$ cat src/rtl/bike_pkg.sv
// Shared types and constants for the bike computer arithmetic blocks.
package bike_pkg;

  localparam int DIV_WIDTH = 16;

  typedef enum logic [1:0] {
    IDLE,
    RUN,
    DONE
  } div_state_t;

  localparam logic CLIENT_CUR = 1'b0;
  localparam logic CLIENT_AVG = 1'b1;

  // Round-robin pick between two requesters: on a tie the client that was
  // not served last wins, otherwise whichever one is asking.
  function automatic logic rrPick(input logic want0, input logic want1,
                                  input logic lastServed);
    logic pick;
    pick = CLIENT_CUR;
    if (want0 && want1) begin
      pick = ~lastServed;
    end else if (want1) begin
      pick = CLIENT_AVG;
    end
    return pick;
  endfunction

endpackage

$ cat src/rtl/div_core.sv
// Single-client radix-2 restoring divider datapath: shifts the dividend out
// MSB-first, builds the quotient in the same register, one bit per step.
module div_core
  import bike_pkg::*;
#(
  parameter int WIDTH = DIV_WIDTH
) (
  input  logic             clk,
  input  logic             rst,
  input  logic             start_i,
  input  logic             step_i,
  input  logic [WIDTH-1:0] dividend_i,
  input  logic [WIDTH-1:0] divisor_i,
  output logic             last_o,
  output logic             divZero_o,
  output logic [WIDTH-1:0] quotNext_o,
  output logic [WIDTH-1:0] remNext_o
);

  localparam int CW = $clog2(WIDTH + 1);
  localparam logic [CW-1:0] CNT_LOAD = CW'(WIDTH);
  localparam logic [CW-1:0] CNT_ONE = CW'(1);

  logic [WIDTH-1:0] dvd_q;
  logic [WIDTH-1:0] dsr_q;
  logic [WIDTH-1:0] rem_q;
  logic [CW-1:0]    cnt_q;
  logic             divZero_q;

  logic [WIDTH:0]   trial;
  logic             geq;
  logic [WIDTH-1:0] dvd_d;
  logic [WIDTH-1:0] rem_d;

  // One restoring step. The shifted partial remainder is WIDTH+1 bits wide so
  // the compare against the divisor can never overflow; after a subtract the
  // result is always below the divisor, so the low WIDTH bits hold it exactly.
  always_comb begin
    trial = {rem_q, dvd_q[WIDTH-1]};
    geq   = (trial >= {1'b0, dsr_q});
    rem_d = trial[WIDTH-1:0];
    if (geq) begin
      rem_d = trial[WIDTH-1:0] - dsr_q;
    end
    dvd_d = {dvd_q[WIDTH-2:0], geq};
  end

  // Load operands on start, then advance one quotient bit per enabled step.
  always_ff @(posedge clk) begin
    if (rst) begin
      dvd_q     <= '0;
      dsr_q     <= '0;
      rem_q     <= '0;
      cnt_q     <= '0;
      divZero_q <= 1'b0;
    end else if (start_i) begin
      dvd_q     <= dividend_i;
      dsr_q     <= divisor_i;
      rem_q     <= '0;
      cnt_q     <= CNT_LOAD;
      divZero_q <= (divisor_i == '0);
    end else if (step_i && (cnt_q != '0)) begin
      dvd_q <= dvd_d;
      rem_q <= rem_d;
      cnt_q <= cnt_q - CNT_ONE;
    end
  end

  assign last_o     = (cnt_q == CNT_ONE);
  assign divZero_o  = divZero_q;
  assign quotNext_o = dvd_d;
  assign remNext_o  = rem_d;

endmodule

$ cat src/rtl/shared_divider.sv
// Two-client shared divider: pending-request capture, round-robin grant,
// and the busy/ready/select handshake around a single div_core.
module shared_divider
  import bike_pkg::*;
#(
  parameter int WIDTH = DIV_WIDTH
) (
  input  logic             clk,
  input  logic             rst,
  input  logic             req0,
  input  logic [WIDTH-1:0] dividend0,
  input  logic [WIDTH-1:0] divisor0,
  input  logic             req1,
  input  logic [WIDTH-1:0] dividend1,
  input  logic [WIDTH-1:0] divisor1,
  output logic             busy,
  output logic             ready,
  output logic [WIDTH-1:0] quotient,
  output logic [WIDTH-1:0] remainder,
  output logic             select
);

  div_state_t       state_q;
  logic             pend0_q;
  logic             pend1_q;
  logic             lastServed_q;
  logic             busy_q;
  logic             ready_q;
  logic [WIDTH-1:0] quot_q;
  logic [WIDTH-1:0] rem_q;
  logic             sel_q;

  logic             pend0_d;
  logic             pend1_d;
  logic             want0;
  logic             want1;
  logic             grantValid;
  logic             grantSel;
  logic [WIDTH-1:0] grantDividend;
  logic [WIDTH-1:0] grantDivisor;
  logic             coreStep;

  logic             coreLast;
  logic             coreDivZero;
  logic [WIDTH-1:0] coreQuot;
  logic [WIDTH-1:0] coreRem;

  // Merge live requests with pending bits, pick a winner while idle, and
  // clear only the granted client's pending bit so no request is lost.
  always_comb begin
    want0         = pend0_q | req0;
    want1         = pend1_q | req1;
    grantValid    = (state_q == IDLE) && (want0 || want1);
    grantSel      = rrPick(want0, want1, lastServed_q);
    pend0_d       = want0 & ~(grantValid & (grantSel == CLIENT_CUR));
    pend1_d       = want1 & ~(grantValid & (grantSel == CLIENT_AVG));
    grantDividend = (grantSel == CLIENT_AVG) ? dividend1 : dividend0;
    grantDivisor  = (grantSel == CLIENT_AVG) ? divisor1 : divisor0;
    coreStep      = (state_q == RUN);
  end

  div_core #(
    .WIDTH(WIDTH)
  ) u_core (
    .clk       (clk),
    .rst       (rst),
    .start_i   (grantValid),
    .step_i    (coreStep),
    .dividend_i(grantDividend),
    .divisor_i (grantDivisor),
    .last_o    (coreLast),
    .divZero_o (coreDivZero),
    .quotNext_o(coreQuot),
    .remNext_o (coreRem)
  );

  // Control FSM with registered handshake outputs; a divide by zero runs the
  // full length and forces an all-ones quotient (remainder is the dividend).
  always_ff @(posedge clk) begin
    if (rst) begin
      state_q      <= IDLE;
      pend0_q      <= 1'b0;
      pend1_q      <= 1'b0;
      lastServed_q <= CLIENT_AVG;
      busy_q       <= 1'b0;
      ready_q      <= 1'b0;
      quot_q       <= '0;
      rem_q        <= '0;
      sel_q        <= CLIENT_CUR;
    end else begin
      pend0_q <= pend0_d;
      pend1_q <= pend1_d;
      ready_q <= 1'b0;
      case (state_q)
        IDLE: begin
          if (grantValid) begin
            sel_q        <= grantSel;
            lastServed_q <= grantSel;
            busy_q       <= 1'b1;
            state_q      <= RUN;
          end
        end
        RUN: begin
          if (coreLast) begin
            quot_q  <= coreDivZero ? '1 : coreQuot;
            rem_q   <= coreRem;
            ready_q <= 1'b1;
            state_q <= DONE;
          end
        end
        DONE: begin
          busy_q  <= 1'b0;
          state_q <= IDLE;
        end
        default: begin
          busy_q  <= 1'b0;
          state_q <= IDLE;
        end
      endcase
    end
  end

  assign busy      = busy_q;
  assign ready     = ready_q;
  assign quotient  = quot_q;
  assign remainder = rem_q;
  assign select    = sel_q;

endmodule

$ cat config.mk
export PLATFORM = asap7
export DESIGN_NAME = shared_divider
export DESIGN_NICKNAME = d
export VERILOG_FILES = /design/src/rtl/bike_pkg.sv /design/src/rtl/div_core.sv /design/src/rtl/shared_divider.sv
export SDC_FILE = /design/constraint.sdc
export NUM_CORES = 1
export LEC_CHECK = 0
export BUFFER_PORTS_ARGS = -buffer_cell BUFx2_ASAP7_75t_R
export CORE_MARGIN = 1
export CORE_UTILIZATION = 50
export CORNER = BC
export CTS_CLUSTER_SIZE = 28
export DETAILED_ROUTE_END_ITERATION = 12
export PLACE_DENSITY = 0.76
export SLEW_MARGIN = 10
export SYNTH_ARGS = -nofsm -noshare
export SYNTH_HDL_FRONTEND = slang
export SYNTH_HIERARCHICAL = 1
export SYNTH_MINIMUM_KEEP_SIZE = 0
export SYNTH_SLANG_ARGS = --single-unit
$ cat constraint.sdc
# times in ps, capacitances in fF
create_clock -name clk -period 279 [get_ports clk]
set_input_delay 41.85 -clock clk [delete_from_list [all_inputs] [get_ports clk]]
set_output_delay 41.85 -clock clk [all_outputs]
set_load 10 [all_outputs]
* After elaboration in Yosys (flattened, before gate mapping)
Index checks and enable logic that the tools add are counted.
** Word-level totals
- Register bits :: 94
- Input port bits :: 68
- Output and inout port bits :: 35
** Cells by class
- $add $sub $neg :: 2
- Order comparisons :: 1
- Eq/ne operators :: 4
- Mux-type cells :: 16
- Bitwise operators :: 11
- Reduce and logical (&&, ||, !) cells :: 14
** Operators with widths (number)
- 16-bit 2-to-1 mux :: 6
- 17-bit by 16-bit >= comparator with 1-bit output :: 1
- 16-bit zero test :: 1
- 16-bit subtractor :: 1
- 5-bit 2-to-1 mux :: 2
- 2-bit AND reduction :: 4
- 5-bit by 1-bit == test with 1-bit output, second input constant :: 1
- 1-bit NOT :: 5
- 5-bit nonzero test :: 1
- 5-bit by 1-bit subtractor with 5-bit output, second input constant :: 1
- 1-bit AND :: 4
- 1-bit 2-to-1 mux :: 4
- 2-bit 2-to-1 mux :: 2
- 2-bit inequality test, second input constant :: 2
- 2-bit case mux with 2 select lines :: 1
- 2-bit OR reduction :: 2
- 1-bit logical AND :: 3
- 2-bit by 1-bit == test with 1-bit output, second input constant :: 1
- 2-bit zero test :: 1
- 1-bit OR :: 2
- 1-bit case mux with 2 select lines :: 1
- 2-bit nonzero test :: 1
- 1-bit logical OR :: 1

* Logic depth before layout (Yosys ltp)
Gate-level depths: netlist of run 1.
- Depth after elaboration :: 7
- Mapped depth :: 15

* Cells and area by module
The synthesis of run 1 kept the hierarchy.
** By module, submodules not included
- div_core :: times used 1, cells each 470, area each 57.708 um^2, sequential area each 15.746 um^2
- shared_divider :: times used 1, cells each 253, area each 29.612 um^2, sequential area each 11.664 um^2

* Worst setup path after synthesis of run 1
Ideal clock, no wire load.
- Path type :: register -> register
- From :: register u_core.dsr_q[11]
- To :: register rem_q[7] (netlist: remainder[7])
- Setup time :: 10.2 ps
- Arrival :: 277.8 ps
- Data required time :: 268.8 ps
- Path slack :: -8.9 ps
- Cell stages (with the launch flop) :: 15
- Path buffers :: 3
- Cell sequence :: DFFHQNx1 -> XNOR2x2 -> AND2x2 -> AND3x1 -> OR4x1 -> BUFx6f -> INVx3 -> AO21x1 -> BUFx6f -> INVx6 -> BUFx12f -> AND2x2 -> XNOR2x1 -> OR2x2 -> OA211x2
** On the way
- Cells in the longest elaborated chain, start to end :: 2
** RTL lines
- start, declared :: RTL line div_core.sv:25 : logic [WIDTH-1:0] dsr_q;
- start signal, assigned :: RTL line div_core.sv:58 : dsr_q <= divisor_i;
- 17-bit by 16-bit >= comparator with 1-bit output :: RTL line div_core.sv:40 : geq = (trial >= {1'b0, dsr_q});
- net u_core.geq :: RTL line div_core.sv:31 : logic geq;
- 16-bit 2-to-1 mux :: RTL line div_core.sv:42 : if (geq) begin
- net coreRem[7] :: RTL line shared_divider.sv:46 : logic [WIDTH-1:0] coreRem;
- end signal, assigned :: RTL line shared_divider.sv:106 : rem_q <= coreRem;
- end, declared :: RTL line shared_divider.sv:30 : logic [WIDTH-1:0] rem_q;
The timed path passes the listed nets, and every way through them passes these cells.
A chain may end at the register's enable or synchronous reset.

* Worst setup path in the final report of run 1
- From :: register u_core.rem_q[12]
- To :: register rem_q[0] (netlist: remainder[0])
** On the way
- Cells in the longest elaborated chain, start to end :: 2
** RTL lines
- start, declared :: RTL line div_core.sv:26 : logic [WIDTH-1:0] rem_q;
- start signal, assigned :: RTL line div_core.sv:64 : rem_q <= rem_d;
- 17-bit by 16-bit >= comparator with 1-bit output :: RTL line div_core.sv:40
- net coreQuot[0] :: RTL line shared_divider.sv:45 : logic [WIDTH-1:0] coreQuot;
- 16-bit 2-to-1 mux :: RTL line div_core.sv:42
- net coreRem[0] :: RTL line shared_divider.sv:46
The timed path passes the listed nets, and every way through them passes these cells.

==> key figures, run 1 <==
Run status
  • Status: completed

Routing
  • Remaining antenna violation count after routing: 0
  • Per-cell routed wire length: 2.059 um
  • DRC: 0
  • Pre-antenna DRT Iters: 4
  • M2 Routed Length: about 760 um
  • Sum of routed wire length over all layers: 1917 um
  • Detailed-route via count: roughly 6,800
  • Initial DRC count: 158
  • DR WL M4: approximately 200 um
  • Routed M3 length: 914 um
  • Uppermost signal routing layer after detailed routing: M5
  • Vias per Instance: roughly 7.3

Logic synthesis
  • Most instantiated library cell after synthesis: DFFHQNx1_ASAP7_75t_R
  • Synthesized Nets: 792
  • Synth Instances: slightly above 700
  • Commonest register cell after synthesis: DFFHQNx1_ASAP7_75t_R
  • Synth top area cells: DFFHQNx1_ASAP7_75t_R 31%, OA211x2_ASAP7_75t_R 11%, AO21x1_ASAP7_75t_R 6.6%
  • Yosys cell types: 45
  • Sequential fraction of the synthesis area: 0.3139
  • Post-synthesis instance area: 87.32 um^2
  • Leading post-synthesis cells by instance count: 94 x DFFHQNx1_ASAP7_75t_R, 90 x INVx1_ASAP7_75t_R, 79 x OA211x2_ASAP7_75t_R
  • Count of state elements after synthesis: 94
  • Average cell area after synthesis: 0.1208 um^2
  • Cell type with the largest total area after synthesis: DFFHQNx1_ASAP7_75t_R
  • Area share of the largest cell type after synthesis: 0.3139
  • Proportion of register bits with asynchronous set or reset after synthesis: 0
  • Synth warn: 33

Final layout
  • Non-filler instance count after layout: slightly above 900
  • Finished Cell Area: 99.90 um^2
  • Area grow syn2layout: 14.41%
  • Final #Nets: 900
  • Antenna Diode Count: 0
  • Fraction of final layout cells sized beyond drive strength 1: 0.4886

STA
  • Unrepaired setup endpoints after global routing: false
  • Post-layout min period: 273.0 ps
  • Pin slew with the least headroom to its limit: between 100 and 150 ps
  • Maximum frequency from static timing analysis: ~3700 MHz
  • Final hold slack: 7.804 ps
  • Normalized max-slew margin: 0.5555
  • Clock tree skew after final layout: 4.266 ps
  • Final setup violation count: 0
  • Worst path setup slack after routing: 5.963 ps
  • Max-slew violations: 0
  • Final critical-path share of the clock period: 0.9786
  • Hold violation total from the final report: 0

Floorplan
  • Die height: 15.22 um
  • Starting density of the core: 0.5114
  • Std-Cell Rows: 48
  • I/O pin count: 103
  • Area of the core: 170.8 um^2
  • Horizontal extent of the die: 15.22 um
  • Area of the die: 231.5 um^2

Clock network
  • Sink Count: 94
  • Maximum count of clock buffers along a single path: 2
  • Number of buffers inserted during clock tree synthesis: 9
  • Total number of H-tree levels: 3
  • Clock latency on the worst-skew pair: 50 ps
  • Number of buffers inserted to repair setup after CTS: 0
  • Library cell used as clock root buffer: BUFx4_ASAP7_75t_R
  • CTS tree: built
  • Clock transition at path regs: 22 ps
  • Number of buffers added to fix hold violations after cts: 0

Critical path
  • Startpoint-to-endpoint class of the critical path: flop to flop
  • Critical path fanouts, max: 11
  • Required @ worst endpoint: 320 ps
  • Nature of the critical path endpoint: flop
  • Crit path DAT: 314 ps
  • Setup crit start kind: flop

GRT
  • Maximum number of pins on one net before global-route repair: 35
  • Global-route wire length before repair: 3048 um
  • Number of global-route vias before repair: 6,341
  • GRT Resource Usage Total: 0.1023
  • Global-route congestion overflow total: 0

Placed design
  • Placer's final routability congestion estimate: 0.5985
  • Placed instance count: 916
  • Buffers added on ports: 102
  • Total cell area at the placement stage: slightly below 100 um^2
  • DP Wirelength: 1540 um
  • Setup WS pre-CTS: 1.087 ps

Pwr
  • LEAKAGE: 71.49 nW
  • Total power per unit cell area: 16,220 nW/um^2
  • Worst vdd rail ir drop: 4355 uV

Job
  • Max-cap violations: 0

Min path
  • Min-Delay Path Class: input port to flop
## registers in the layout, summed over array words and instances, names as in the netlist
signal,count
u_core/cnt_q,5
select,1
lastServed_q,1
u_core/divZero_o,1
pend0_q,1
busy,1
u_core/dsr_q,16
u_core/rem_q,16
u_core/dvd_q,16
state_q,2
pend1_q,1
remainder,16
quotient,16
ready,1
## repair_timing
action                                  CTS  global route
hold endpoints to repair                  0             0
endpoints found under the setup margin    0             1
resized for setup                         0             1
## per-stage QoR
| stage | TNS (ps) | utilization | total power [W] |
|---|---|---|---|
| after floorplan | -5.415 | - | 0.001174 |
| after global placement | 0 | 0.5727 | 0.001268 |
| after detailed placement | 0 | 0.5727 | 0.001277 |
| after CTS | 0 | 0.5850 | 0.001619 |
| after global routing | 0 | 0.5850 | 0.001664 |
| final | 0 | 0.5850 | 0.001621 |
## worst max-delay path, cell delays in order (launching register included)
cell and delay [ps]:
DFFHQNx1_ASAP7_75t_R 53, XNOR2x2_ASAP7_75t_R 32, AND2x2_ASAP7_75t_R 17, OR3x1_ASAP7_75t_R 20, AO21x1_ASAP7_75t_R 18, INVx1_ASAP7_75t_R 9, AO21x1_ASAP7_75t_R 28, INVx6_ASAP7_75t_R 14
AND2x2_ASAP7_75t_R 19, XNOR2x2_ASAP7_75t_R 20, OR2x2_ASAP7_75t_R 13, OA211x2_ASAP7_75t_R 19
## placed cells by master (no fill, tap or decap), types with 2 or more instances in the layout
master,netlist,layout
OA21x2_ASAP7_75t_R,30,30
AO31x2_ASAP7_75t_R,3,3
AND2x2_ASAP7_75t_R,45,43
XNOR2x1_ASAP7_75t_R,2,2
NOR3x1_ASAP7_75t_R,3,3
AND4x1_ASAP7_75t_R,6,6
BUFx2_ASAP7_75t_R,51,103
OR5x1_ASAP7_75t_R,4,4
INVx1_ASAP7_75t_R,90,90
XNOR2x2_ASAP7_75t_R,26,26
OA31x2_ASAP7_75t_R,2,2
BUFx12_ASAP7_75t_R,0,2
DFFHQNx1_ASAP7_75t_R,94,93
AO22x1_ASAP7_75t_R,7,7
OR4x1_ASAP7_75t_R,3,3
INVx3_ASAP7_75t_R,1,2
BUFx4_ASAP7_75t_R,0,9
NOR2x1_ASAP7_75t_R,4,4
AOI21x1_ASAP7_75t_R,13,13
OAI21x1_ASAP7_75t_R,11,11
OR2x2_ASAP7_75t_R,26,26
XOR2x2_ASAP7_75t_R,6,6
MAJx2_ASAP7_75t_R,6,6
BUFx3_ASAP7_75t_R,4,53
OR3x1_ASAP7_75t_R,22,22
NAND2x1_ASAP7_75t_R,48,48
AND3x1_ASAP7_75t_R,41,41
AND2x4_ASAP7_75t_R,0,2
BUFx6f_ASAP7_75t_R,5,7
AOI221x1_ASAP7_75t_R,3,3
OA211x2_ASAP7_75t_R,79,79
AO21x1_ASAP7_75t_R,66,66
AO32x1_ASAP7_75t_R,3,3
AO221x1_ASAP7_75t_R,3,3
## final timing paths
kind / from / to / slack [ps] / cells past startpoint
max: u_core/rem_q[12] / remainder[0] / 6 / 11
min: rst / busy / 8 / 2
max reg2reg: u_core/rem_q[12] / remainder[0] / 6 / 11
min reg2reg: u_core/divZero_o / u_core/divZero_o / 40 / 1
## layout make-up
class	instances	area, um^2
Clock buffer	14	2.012
Clock inverter	1	0.07290
Fill cell	925	70.86
Inverter	94	4.272
Multi-Input combinational cell	470	50.23
Sequential cell	94	27.43
Tap cell	96	2.799
Timing Repair Buffer	162	13.09
## per-layer routing
layer / track usage / vias up
M1: - / 2669
M2: 0.2376 / 3629
M3: 0.2003 / 402
M4: 0.03573 / 52
M5: 0.02449 / 0
M6: 0 / 0
M7: 0 / -
## logic make-up after synthesis
kind of cell,synth area share
AO/OA/AOI/OAI,0.2890
XOR/XNOR,0.06278
adder cells (fa/ha/maj),0.01135
buffers and inverters,0.1122
flip-flops,0.3139
AND/OR/NAND/NOR,0.2107
## report_power, final
group	total [W]	switching [W]	internal, W	leakage (nW)
Combinational	0.000667	0.000321	0.000346	54.4
Clock	0.000360	0.000172	0.000188	1.78
Sequential	0.000594	0.0000327	0.000561	15.4
Total	0.00162	0.000526	0.00109	71.5
Power figures use the tool's default switching activity.
==> run 2: changes to the inputs <==
CORE_UTILIZATION = 30   (was 50)
PLACE_DENSITY = unset   (was 0.76)
==> run 2 against run 1 <==
  * Clock skew rose by 0.61 ps
  * Clock power fell by 8.3%
  * Design area fell by 0.16%
  * Final cell count rose by 2.5%
  * Non-clock buffer count fell by 6
  * Worst setup slack improved by 2.2 ps
  * Register-to-register slack improved by 2 ps
  * Clock-buffer cell count fell by 4
  * First-iteration DRC count fell by 0.63%
  * Critical path type unchanged
  * Highest routed layer unchanged
==> key figures, run 2 (synthesis gave the netlist of run 1 again) <==
STA
  • Final setup violation count: 0 (unchanged)
  • Maximum frequency from static timing analysis: 3692 MHz (+0.80%)
  • Unrepaired setup endpoints after global routing: false
  • Normalized max-slew margin: 0.6819 (+0.1264)
  • Final hold slack: 6.605 ps (-1.199 ps)
  • Worst path setup slack after routing: 8.124 ps (+2.161 ps)
  • Pin slew with the least headroom to its limit: 101.8 ps (-40.44 ps)
  • Post-layout min period: 270.9 ps (-2.161 ps)
  • Hold violation total from the final report: 0 (unchanged)
  • Max-slew violations: 0 (unchanged)
  • Final critical-path share of the clock period: 0.9709 (-0.007746)
  • Clock tree skew after final layout: 4.873 ps (+0.6071 ps)

Critical path
  • Critical path fanouts, max: 7 (-4)
  • Timing endpoint of the critical path: remainder[13]
  • Critical path, cell by cell: XNOR2x2, AND4x1, OAI21x1, AOI21x1, BUFx3, OA21x2, NOR3x1, NOR3x1, XNOR2x2, OR2x2, OA211x2
  • Cell count of the worst reg-to-reg path: 11 (unchanged)
  • Critical R2R Capture: remainder[13]
  • Nature of the critical path endpoint: flop
  • Launch point of the worst path: u_core/rem_q[4]
  • Setup crit start kind: flop
  • Cell at the slowest stage of the critical path: DFFHQNx1_ASAP7_75t_R
  • Required @ worst endpoint: 328 ps (+8 ps)
  • Startpoint-to-endpoint class of the critical path: flop to flop
  • Setup slack, reg-to-reg: 8 ps (+2 ps)
  • Largest stage delay, worst path: 49 ps (-4 ps)
  • Crit path DAT: 320 ps (+6 ps)
  • Reg-to-Reg Start: u_core/rem_q[4]

GRT
  • Global-route wire length before repair: 3045 um (about the same)
  • GRT Resource Usage Total: 0.06602 (-0.03627)
  • Global-route congestion overflow total: 0 (unchanged)
  • Maximum number of pins on one net before global-route repair: 34 (-2.9%)
  • Number of global-route vias before repair: 5,925 (-6.6%)

Clock network
  • Maximum count of clock buffers along a single path: 2 (unchanged)
  • Number of buffers inserted to repair setup after CTS: 0 (unchanged)
  • Number of buffers inserted during clock tree synthesis: 9 (unchanged)
  • Total number of H-tree levels: 3 (unchanged)
  • CTS tree: built
  • Library cell used as clock root buffer: BUFx4_ASAP7_75t_R
  • Clock transition at path regs: 25 ps (+3 ps)
  • Sink Count: 94 (unchanged)
  • Clock latency on the worst-skew pair: 51 ps (about the same)

Floorplan
  • Std-Cell Rows: 62 (+29%)
  • Area of the core: 284.7 um^2 (+67%)
  • I/O pin count: 103 (unchanged)
  • Starting density of the core: 0.3067 (-0.2047)
  • Area of the die: 363.3 um^2 (+57%)
  • Die height: 19.06 um (+25%)
  • Horizontal extent of the die: 19.06 um (+25%)

Routing
  • Uppermost signal routing layer after detailed routing: M5
  • Pre-antenna DRT Iters: 3 (-1)
  • Remaining antenna violation count after routing: 0 (unchanged)
  • Vias per Instance: 6.843 (-5.6%)
  • Routed M3 length: 860 um (-5.9%)
  • Detailed-route via count: 6,528 (-3.3%)
  • Per-cell routed wire length: 2.070 um (+0.54%)
  • M2 Routed Length: 921 um (+21%)
  • DRC: 0 (unchanged)
  • DR WL M4: 133 um (-33%)
  • Sum of routed wire length over all layers: 1975 um (+3.0%)
  • Initial DRC count: 157 (-0.63%)

Placed design
  • Placer's final routability congestion estimate: 0.5936 (-0.82%)
  • Buffers added on ports: 102 (unchanged)
  • Total cell area at the placement stage: 97.86 um^2 (about the same)
  • DP Wirelength: 1598 um (+3.7%)
  • Setup WS pre-CTS: 5.137 ps (+4.050 ps)

Run status
  • Status: completed

Job
  • Max-cap violations: 0 (unchanged)

Final layout
  • Most frequent cells in the layout: 102 x BUFx2_ASAP7_75t_R, 93 x DFFHQNx1_ASAP7_75t_R, 90 x INVx1_ASAP7_75t_R
  • Antenna Diode Count: 0 (unchanged)
  • Area grow syn2layout: 14.23%
  • Leading cell type in the layout, fill and taps excluded: BUFx2_ASAP7_75t_R
  • Fraction of final layout cells sized beyond drive strength 1: 0.4855 (-0.003081)
  • Fill count: 1,388 (+50%)
  • Final #Nets: 894 (-0.67%)
  • Core utilization of the finished layout: 0.3503 (-0.2348)
  • Finished Cell Area: 99.74 um^2 (-0.16%)

Pwr
  • Total power consumption of the routed design: 0.001570 W (-3.2%)
  • Total power per unit cell area: 15,740 nW/um^2 (-3.0%)
  • LEAKAGE: 70.40 nW (-1.5%)
  • Worst vdd rail ir drop: 3978 uV (-8.6%)

Min path
  • Min-Delay Path Class: input port to flop
==> run 2: worst min-delay path by stage <==
| stage | start | cells past startpoint | endpoint |
|---|---|---|---|
| 3_5_place_dp | u_core/divZero_o | 1 | u_core/divZero_o |
| 5_1_grt | rst | 2 | u_core/cnt_q[4] |
| 4_1_cts | rst | 2 | u_core/cnt_q[4] |
| 3_3_place_gp | u_core/divZero_o | 1 | u_core/divZero_o |
| 6_report | rst | 2 | u_core/cnt_q[4] |
| 2_1_floorplan | u_core/divZero_o | 1 | u_core/divZero_o |
==> run 2: power by group <==
| part | leakage (nW) | total, W | switching (W) | internal (W) |
|---|---|---|---|---|
| sequential | 15.3 | 0.000592 | 0.0000314 | 0.000561 |
| combinational | 53.5 | 0.000648 | 0.000316 | 0.000331 |
| clock | 1.52 | 0.000330 | 0.000191 | 0.000139 |
| total | 70.4 | 0.00157 | 0.000538 | 0.00103 |
==> run 2: critical path, delay by kind of cell (launching register included) <==
kind / cells / cell delay (ps)
compound gates: 4 / 73
xor+xnor: 2 / 55
buf+inv: 1 / 19
flops: 1 / 49
simple gates: 4 / 74
==> run 2: layout make-up <==
type,instances,area [um^2],share of cell area
timing repair buffer,156,12.33,0.1237
clock buffer,10,1.356,0.01359
sequential,94,27.43,0.2750
multi-input combinational,470,50.23,0.5036
inverter,94,4.272,0.04283
clock inverter,6,0.5103,0.005116
tap,124,3.616,0.03625
==> run 2: routing by layer <==
metal,track usage,vias to the layer above
M7,0,-
M6,0,0
M5,0.01714,0
M4,0.01780,56
M3,0.1178,272
M2,0.1708,3544
M1,-,2656
==> run 2: metrics by stage <==
step	instances	TNS [ps]
after detailed placement	938	0
after global routing	954	0
final	954	0
after floorplan	723	-5.415
after CTS	954	0
after global placement	938	0
==> run 2: what timing repair did <==
item / in CTS / in global routing
resized for setup: 0 / 1
setup endpoints to repair: 0 / 2
hold buffers: 0 / 0
==> run 3: changes to the inputs <==
CORE_UTILIZATION = 51   (was 30)
CTS_CLUSTER_SIZE = unset   (was 28)
PLACE_DENSITY = 0.74   (was unset)
clock period = 310 ps   (was 279 ps; I/O delays follow)
==> run 3 against run 2 <==
  * Via count grew 1.2%
  * Global-route usage grew 3.3 points
  * Combinational power shrank 14%
  * Sequential power shrank 9.3%
  * Fmax shrank 7.0%
  * Flip-flop and latch count is the same
  * Total power shrank 12%
  * Clock skew shrank 1.4 ps
  * Non-clock buffer count shrank 26
  * Register-to-register slack gained 11 ps
  * First-iteration DRC count grew 1.9%
  * Die area shrank 37%
  * Critical path type unchanged
  * Highest routed layer unchanged
==> key figures, run 3 (synthesis gave the netlist of run 1 again) <==
Pwr
  • LEAKAGE: 66.86 nW (-5.0%)
  • Combinational cell fraction of total power: 0.406 (-0.007)
  • Power share of the sequential group: 0.388 (+0.011)
  • Power spent charging and discharging nets: 0.0004654 W (-14%)
  • Proportion of power drawn by the clock network: 0.206 (-0.004)
  • Worst vdd rail ir drop: 4173 uV (+4.9%)
  • Int Power: 0.0009160 W (-11%)
  • Total power per unit cell area: 14,360 nW/um^2 (-8.8%)
  • Total power consumption of the routed design: 0.001381 W (-12%)
  • Switching power as a share of total power: 0.3369 (-0.006141)

Routing
  • Remaining antenna violation count after routing: 0 (unchanged)
  • M2 Routed Length: 732 um (-21%)
  • DR WL M4: 218 um (+64%)
  • Pre-antenna DRT Iters: 4 (+1)
  • Routed M3 length: 850 um (-1.2%)
  • Vias per Instance: 7.355 (+7.5%)
  • Initial DRC count: 160 (+1.9%)
  • DRC: 0 (unchanged)
  • Sum of routed wire length over all layers: 1846 um (-6.5%)
  • Per-cell routed wire length: 2.056 um (-0.70%)
  • Detailed-route via count: 6,605 (+1.2%)

GRT
  • Maximum number of pins on one net before global-route repair: 38 (+12%)
  • Global-route congestion overflow total: 0 (unchanged)
  • Global-route wire length before repair: 2905 um (-4.6%)
  • GRT Resource Usage Total: 0.09920 (+0.03317)
  • Number of global-route vias before repair: 6,082 (+2.6%)

Final layout
  • Area grow syn2layout: 10.17%
  • Fraction of final layout cells sized beyond drive strength 1: 0.4663 (-0.01921)
  • Antenna Diode Count: 0 (unchanged)
  • Final #Nets: 868 (-2.9%)
  • Leading cell type in the layout, fill and taps excluded: BUFx2_ASAP7_75t_R
  • Most frequent cells in the layout: 103 x BUFx2_ASAP7_75t_R, 94 x DFFHQNx1_ASAP7_75t_R, 90 x INVx1_ASAP7_75t_R
  • Non-filler instance count after layout: 898 (-5.9%)

Clock network
  • Number of buffers added to fix hold violations after cts: 0 (unchanged)
  • Number of buffers inserted to repair setup after CTS: 0 (unchanged)
  • Clock latency on the worst-skew pair: 50 ps (about the same)
  • Total number of H-tree levels: 3 (unchanged)
  • Post-CTS resize count: 0 (unchanged)
  • Sink Count: 94 (unchanged)
  • Maximum count of clock buffers along a single path: 2 (unchanged)
  • Number of buffers inserted during clock tree synthesis: 9 (unchanged)
  • CTS tree: built
  • Clock transition at path regs: 21 ps (-3 ps)
  • Library cell used as clock root buffer: BUFx4_ASAP7_75t_R

Critical path
  • Crit path DAT: 334 ps (+14 ps)
  • Required @ worst endpoint: 353 ps (+25 ps)
  • Startpoint-to-endpoint class of the critical path: flop to flop
  • Setup crit start kind: flop
  • Critical path fanouts, max: 14 (+7)
  • Nature of the critical path endpoint: flop

Placed design
  • Buffers added on ports: 102 (unchanged)
  • Placed instance count: 884 (-5.8%)
  • DP Wirelength: 1471 um (-7.9%)
  • Setup WS pre-CTS: 16.10 ps (+10.96 ps)
  • Placer's final routability congestion estimate: 0.5512 (-7.1%)

Floorplan
  • Std-Cell Rows: 48 (-23%)
  • I/O pin count: 103 (unchanged)
  • Horizontal extent of the die: 15.08 um (-21%)
  • Area of the die: 227.5 um^2 (-37%)
  • Area of the core: 168.7 um^2 (-41%)
  • Starting density of the core: 0.5177 (+0.2111)
  • Die height: 15.08 um (-21%)

STA
  • Worst path setup slack after routing: 18.75 ps (+10.62 ps)
  • Hold violation total from the final report: 0 (unchanged)
  • Normalized max-slew margin: 0.5018 (-0.1801)
  • Post-route setup TNS: 0 ps (unchanged)
  • Clock tree skew after final layout: 3.505 ps (-1.368 ps)
  • Pin slew with the least headroom to its limit: 159.4 ps (+57.63 ps)
  • Unrepaired setup endpoints after global routing: false
  • Post-layout min period: 291.3 ps (+20.38 ps)
  • Maximum frequency from static timing analysis: 3433 MHz (-7.0%)
  • Max-slew violations: 0 (unchanged)
  • Final setup violation count: 0 (unchanged)
  • Final critical-path share of the clock period: 0.9395 (-0.03135)

Min path
  • Min-Delay Path Class: input port to flop

Run status
  • Status: completed

Job
  • Max-cap violations: 0 (unchanged)
## run 3: cell count changes in the layout (fill, tap and decap cells not counted), sizes merged
cell	change
BUF	-24
INV	-4
## run 3: power by group through the flow
stage          sequential (W)  combinational, W  clock, W
6_report             0.000537          0.000560  0.000284
5_1_grt              0.000538          0.000581  0.000299
3_3_place_gp         0.000554          0.000554         0
4_1_cts              0.000536          0.000558  0.000286
2_1_floorplan        0.000548          0.000506         0
3_5_place_dp         0.000555          0.000557         0
## run 3: final timing paths
path | slack (ps) | to | start | cells after the start
setup / recovery | 19 | remainder[0] | u_core/rem_q[6] | 11
hold / removal | 13 | u_core/cnt_q[4] | rst | 2
setup reg to reg | 19 | remainder[0] | u_core/rem_q[6] | 11
hold reg to reg | 37 | u_core/divZero_o | u_core/divZero_o | 1
## run 3: cell type report
cell class / instances / area, um^2
clock buffer: 12 / 1.545
fill: 867 / 72.46
multi-input combinational: 470 / 50.11
clock inverter: 2 / 0.1750
sequential: 94 / 27.41
timing repair buffer: 130 / 9.885
inverter: 94 / 4.272
tap: 96 / 2.799
## run 3: through the flow
step           instance area (um^2)  hold slack (ps)    util
2_1_floorplan                 87.32            34.37       -
3_3_place_gp                  94.48            35.46  0.5602
3_5_place_dp                  94.48            37.18  0.5602
4_1_cts                       96.20            11.61  0.5704
5_1_grt                       96.20            10.34  0.5704
6_report                      96.20            13.31  0.5704
## run 3: per-layer routing
metal,vias to the layer above,part of all wire,global-route usage
M3,437,0.46,0.1861
M5,0,0.024,0.02663
M6,0,0,0
M4,52,0.12,0.03497
M7,-,0,0
M1,2601,-,-
M2,3515,0.40,0.2369
## run 3: worst max-delay path, cell delays in order, from the launching register on
cell and delay [ps]:
DFFHQNx1_ASAP7_75t_R 54, INVx1_ASAP7_75t_R 18, OA211x2_ASAP7_75t_R 33, AOI21x1_ASAP7_75t_R 14, OAI21x1_ASAP7_75t_R 20, OAI21x1_ASAP7_75t_R 14, AO21x1_ASAP7_75t_R 38, INVx6_ASAP7_75t_R 17
AND2x2_ASAP7_75t_R 20, XNOR2x2_ASAP7_75t_R 20, OR2x2_ASAP7_75t_R 13, OA211x2_ASAP7_75t_R 19
